### src/rtl/mem_sched_pkg.sv
// Shared widths and FSM encoding for the memory load scheduler.
package mem_sched_pkg;
   localparam int ADDR_W = 16;
   localparam int DATA_W = 64;

   typedef enum logic {
      DRAIN = 1'b0,
      RUN   = 1'b1
   } state_e;
endpackage

### src/rtl/mem_tag_fifo.sv
// Requester-ID FIFO for in-flight loads; memory returns in issue order, so the head tag
// names the owner of the next response.
module mem_tag_fifo #(
   parameter int W     = 2,
   parameter int DEPTH = 8,
   localparam int PW   = $clog2(DEPTH)
) (
   input  logic         clk,
   input  logic         rst_n,
   input  logic         push_i,
   input  logic [W-1:0] data_i,
   input  logic         pop_i,
   output logic [W-1:0] data_o,
   output logic [PW:0]  count_o,
   output logic         empty_o,
   output logic         full_o
);
   logic [W-1:0]  mem_q [DEPTH];
   logic [PW-1:0] wr_q, rd_q;
   logic [PW:0]   cnt_q;
   logic          do_push, do_pop;

   assign empty_o = (cnt_q == '0);
   assign full_o  = (cnt_q == (PW+1)'(DEPTH));
   assign do_push = push_i & ~full_o;
   assign do_pop  = pop_i & ~empty_o;
   assign data_o  = mem_q[rd_q];
   assign count_o = cnt_q;

   // Pointers wrap for free because DEPTH is a power of two.
   always_ff @(posedge clk or negedge rst_n) begin
      if (!rst_n) begin
         wr_q  <= '0;
         rd_q  <= '0;
         cnt_q <= '0;
      end else begin
         if (do_push) wr_q <= wr_q + 1'b1;
         if (do_pop)  rd_q <= rd_q + 1'b1;
         case ({do_push, do_pop})
            2'b10:   cnt_q <= cnt_q + 1'b1;
            2'b01:   cnt_q <= cnt_q - 1'b1;
            default: cnt_q <= cnt_q;
         endcase
      end
   end

   always_ff @(posedge clk) begin
      if (do_push) mem_q[wr_q] <= data_i;
   end
endmodule

### src/rtl/mem_load_sched.sv
// Round-robin sharing of one memory load port among NREQ requesters; in-order responses
// are routed back by a tag FIFO. A post-reset DRAIN phase flushes stale memory responses.
module mem_load_sched
   import mem_sched_pkg::*;
#(
   parameter int NREQ      = 4,
   parameter int MAX_OUT   = 8,
   parameter int DRAIN_CYC = 100,
   localparam int TAGW     = $clog2(NREQ),
   localparam int OCW      = $clog2(MAX_OUT) + 1,
   localparam int CNT_W    = $clog2(DRAIN_CYC + 1)
) (
   input  logic                   clk,
   input  logic                   rst_n,
   input  logic [NREQ-1:0]        req_valid,
   input  logic [NREQ*ADDR_W-1:0] req_addr,
   output logic [NREQ-1:0]        req_ready,
   output logic [NREQ-1:0]        resp_valid,
   output logic [DATA_W-1:0]      resp_data,
   output logic                   mem_load_enable,
   output logic [ADDR_W-1:0]      mem_load_addr,
   input  logic                   mem_load_ready,
   input  logic [DATA_W-1:0]      mem_load_data,
   output logic [OCW-1:0]         outstanding,
   output logic                   busy
);
   state_e            state_q, state_d;
   logic [CNT_W-1:0]  cnt_q, cnt_d;
   logic [TAGW-1:0]   ptr_q, gnt_idx, head_tag;
   logic              gnt_vld, pop, fifo_empty, fifo_full;
   logic              en_q;
   logic [ADDR_W-1:0] addr_q;
   int                idx;

   always_comb begin
      state_d = state_q;
      cnt_d   = cnt_q;
      if (state_q == DRAIN) begin
         if (cnt_q == '0) state_d = RUN;
         else             cnt_d   = cnt_q - 1'b1;
      end
   end

   always_ff @(posedge clk or negedge rst_n) begin
      if (!rst_n) begin
         state_q <= DRAIN;
         cnt_q   <= CNT_W'(DRAIN_CYC - 1);
      end else begin
         state_q <= state_d;
         cnt_q   <= cnt_d;
      end
   end

   // Scan starts at ptr_q; full occupancy blocks grants even if a pop happens this cycle.
   always_comb begin
      gnt_vld   = 1'b0;
      gnt_idx   = '0;
      idx       = 0;
      req_ready = '0;
      if (state_q == RUN && !fifo_full) begin
         for (int k = 0; k < NREQ; k++) begin
            idx = (int'(ptr_q) + k) % NREQ;
            if (!gnt_vld && req_valid[idx]) begin
               gnt_vld = 1'b1;
               gnt_idx = TAGW'(idx);
            end
         end
      end
      if (gnt_vld) req_ready[gnt_idx] = 1'b1;
   end

   always_ff @(posedge clk or negedge rst_n) begin
      if (!rst_n) begin
         en_q   <= 1'b0;
         addr_q <= '0;
         ptr_q  <= '0;
      end else begin
         en_q <= gnt_vld;
         if (gnt_vld) begin
            addr_q <= req_addr[gnt_idx*ADDR_W +: ADDR_W];
            ptr_q  <= (gnt_idx == TAGW'(NREQ - 1)) ? '0 : gnt_idx + 1'b1;
         end
      end
   end

   assign pop = (state_q == RUN) & mem_load_ready & ~fifo_empty;

   always_comb begin
      resp_valid = '0;
      if (pop) resp_valid[head_tag] = 1'b1;
   end

   mem_tag_fifo #(
      .W     (TAGW),
      .DEPTH (MAX_OUT)
   ) u_tag_fifo (
      .clk     (clk),
      .rst_n   (rst_n),
      .push_i  (gnt_vld),
      .data_i  (gnt_idx),
      .pop_i   (pop),
      .data_o  (head_tag),
      .count_o (outstanding),
      .empty_o (fifo_empty),
      .full_o  (fifo_full)
   );

   assign resp_data       = mem_load_data;
   assign mem_load_enable = en_q;
   assign mem_load_addr   = addr_q;
   assign busy            = (state_q == DRAIN);
endmodule

### config.mk
export PLATFORM = ihp-sg13g2
export DESIGN_NAME = mem_load_sched
export DESIGN_NICKNAME = d
export VERILOG_FILES = /design/src/rtl/mem_sched_pkg.sv /design/src/rtl/mem_tag_fifo.sv /design/src/rtl/mem_load_sched.sv
export SDC_FILE = /design/constraint.sdc
export NUM_CORES = 1
export LEC_CHECK = 0
export ABC_AREA = 1
export BUFFER_PORTS_ARGS = -buffer_cell sg13g2_buf_4
export CORE_UTILIZATION = 42
export CTS_BUF_LIST = sg13g2_buf_8 sg13g2_buf_16
export DETAILED_ROUTE_END_ITERATION = 7
export PLACE_DENSITY_LB_ADDON = 0.05
export SETUP_SLACK_MARGIN = 0.15
export SLEW_MARGIN = 20
export SYNTH_ARGS = -nofsm -noshare
export SYNTH_HDL_FRONTEND = slang
export SYNTH_SLANG_ARGS = --single-unit
export TNS_END_PERCENT = 30
### constraint.sdc
create_clock -name clk -period 1.3 [get_ports clk]
set_clock_uncertainty 0.15 [all_clocks]
set_input_delay 0.26 -clock clk [delete_from_list [all_inputs] [get_ports clk]]
set_output_delay 0.26 -clock clk [all_outputs]
set_load 0.1 [all_outputs]
==> results by group <==
Synthesis
  – Yosys top cell by area: dfrbpq_1
  – Yosys top cell area share: 40.6%
  – Number of library cell types mapped by synthesis: 30
  – Syn Inst Count: 487
  – Yosys warns: 1
  – Top post-synthesis cells by count: nand2_1 (80), buf_1 (72), dfrbpq_1 (53)
  – Seq/Total Area, Yosys: 40.6%
  – Top area cells in the synthesized netlist: dfrbpq_1 (41%), nand2_1 (9.1%), buf_1 (8.2%)
  – Avg Cell Area, Syn: 13.1 um^2
  – Post-synthesis xor/xnor area fraction: 3.18%
  – Simple-Gate Fraction of Synth Area: approximately 36%
  – Mux share of post-synthesis cell area: 0%
  – Top-count cell post-synth: nand2_1
  – Synthesis-stage register bit count: 53
  – Largest family of logic cells by synthesized area: simple AND/OR/NAND/NOR gates
  – Most used DFF post-synth: dfrbpq_1
  – Compound-Gate Fraction of Synth Area: 7.83%
  – Cell Area, Synth: 0.00639 mm^2

Floorplan
  – Die Wd: 158 um
  – FP Rows: 32
  – Ports: 229
  – Initial Utilization: between 40% and 50%
  – Tap cells: 0
  – Full die area: 0.0251 mm^2
  – Core area: 0.0149 mm^2
  – Chip Height: about 160 um

Outcome
  – Failing checks: negative setup slack
  – Status: finished with violations

Place
  – RePlAce Congestion: 0.590
  – Hpwl dp: between 10000 and 15000 um
  – Place WS: -0.399 ns
  – I/O Buffers: 100
  – Placed cell area: between 0.008 and 0.009 mm^2

Cells and area
  – NumNets Final: just under 800
  – Final instance area: 0.00904 mm^2
  – Area delta synth->final: 41.3%
  – Layout cell share with drive strength beyond 1: 40.1%
  – Antenna cells: 0

STA
  – Final slew viol count: 0
  – Max Clk Rate: 0.574 GHz
  – Tmin final: 1.74 ns
  – Final TNS setup: -13.06 ns
  – Hold Slack: roughly 0.13 ns
  – Final worst slack: -0.441 ns
  – Worst-Margin Slew: between 0.2 and 0.25 ns
  – Fin. Hold Viols: 0
  – Slew HR: 90.6%
  – # setup viols final: 50
  – RSZ-0062 raised after global routing: yes
  – Pins over their fanout limit: 0
  – Period utilisation layout: 134%

Clocking
  – Clock Path Buffers: 2
  – Root Driver: buf_8
  – Clock Latency Late Sink: 0.17 ns
  – H-tree depth: 3
  – Sink Count: 53
  – CTS buffer count: 9
  – CTS tree: done
  – Clock slew seen by the registers of the worst setup and hold paths: 0.03 ns

Worst setup path
  – FF-to-FF End: mem_load_addr[5]
  – Setup crit end kind: output pin
  – Worst R2R Start: ptr_q[0]
  – Worst Setup SP: ptr_q[0]
  – R2R setup slack: -0.43 ns
  – WP data required: slightly below 0.9 ns
  – Startpoint types: flop
  – CP Max Fanout: 7
  – Worst reg2reg path depth: 19
  – Kind of critical path: flop to output pin
  – CP arrival: 1.33 ns

Routing
  – Vias/cell: ~5.5
  – Top Metal Used: Metal5
  – DRC violations left: 0
  – Drt pass-1 iters: 4
  – Vias: 3532
  – Post-route ant nets: 0
  – Drt wl/cell: 23.7 um
  – Routed wl Metal4: 458 um
  – DR iter-0 viols: 194
  – Total length of routed Metal3 wires: 6850 um
  – WL final: 15200 um
  – Length of routed wiring on Metal2: 7870 um

Global route
  – GRT Total Usage: 8.25%
  – Largest net degree at the start of global routing: 9
  – Gr ovfl total: 0
  – Initial antenna violation count: 0
  – Vias in the first global route: 3657
  – First-pass GRT wire length: 23400 um

Pwr
  – Sw Pwr: roughly 620 uW
  – Pwr Density: around 390 mW/mm^2
  – Clk pwr share: between 20% and 30%
  – Leakage: 0.433 uW
  – VDD IR max: between 10 and 15 mV
  – Net Sw Frac: 17.4%
  – P_int: about 3000 uW
  – Total power: 3540 uW
  – Comb power frac: 10.8%
  – Flop pwr share: ~63%

Min path
  – Worst hold path class: flop to flop
  – Hold path startpoint: u_tag_fifo.wr_q[0]
  – WHS Path Cells: 1
  – Hold Path End: u_tag_fifo.wr_q[0]

Run
  – Max-cap violations: 0
state kept, by name (all words and copies together), names as in the netlist:
register            flops
ptr_q                   2
u_tag_fifo.rd_q         3
cnt_q                   7
mem_load_enable         1
state_q                 1
u_tag_fifo.mem_q       16
mem_load_addr          16
u_tag_fifo.wr_q         3
u_tag_fifo.count_o      4
power groups by stage:
stage	logic, uW	registers (uW)	clock network, uW
after floorplan	472	2300	0
final	381	2210	946
after global routing	408	2210	1040
after global placement	356	2230	0
after CTS	371	2210	976
after detailed placement	359	2230	0
layout by cell type (no fill, tap or decap), types with 17 or more instances in the layout:
cell | synthesis | layout
o21ai_1 | 21 | 21
buf_1 | 72 | 56
nor2_2 | 6 | 17
buf_2 | 5 | 24
nand3_1 | 41 | 41
dfrbpq_1 | 53 | 44
nand2_1 | 80 | 67
buf_8 | 1 | 33
nand4_1 | 20 | 20
a21oi_1 | 25 | 22
nand2_2 | 19 | 32
inv_1 | 29 | 28
nor2_1 | 32 | 21
buf_4 | 1 | 96
cell families after synthesis:
logic type / Yosys count
other: 1
XOR/XNOR: 14
AO/OA/AOI/OAI: 52
buffers and inverters: 111
flip-flops: 53
AND/OR/NAND/NOR: 256
metrics by stage:
step	utilization [%]	instances
final	60.8	641
after global routing	60.8	641
after CTS	59.7	636
after detailed placement	55.1	609
after global placement	55.1	609
after floorplan	-	502
worst max-delay path, stage by stage, from the launching register on:
cell      delay [ns]
dfrbpq_2        0.20
buf_8           0.09
inv_8           0.03
nand2_2         0.03
nand2_2         0.06
nand2_2         0.05
nand3_1         0.12
nor3_1          0.14
nor2_2          0.07
nor2b_2         0.09
buf_8           0.11
nor2_2          0.05
buf_8           0.11
routing by layer:
metal,vias up,global-route usage (%)
Metal3,91,13.7
Metal5,-,0
Metal2,1583,19.8
Metal1,1856,-
Metal4,2,0.202
area by class of cell:
cell class	count	area, um^2
inverter	32	220
multi-input combinational	322	3160
clock buffer	9	212
fill	810	5830
tie	16	116
sequential	53	2610
timing repair buffer	202	2670
clock inverter	7	38.1
worst max path at each step:
stage / end / slack (ns)
after floorplan: mem_load_addr[10] / -0.45
final: req_ready[1] / -0.44
after detailed placement: mem_load_addr[0] / -0.40
after global placement: mem_load_addr[5] / -0.35
after global routing: req_ready[1] / -0.56
after CTS: req_ready[1] / -0.43
repair_timing:
item,in CTS,in global routing
setup buffers,11,5
hold buffers,0,0
resized for setup,66,23
pin swaps,22,20
endpoints found under the setup margin,57,59
Power figures use the tool's default switching activity.
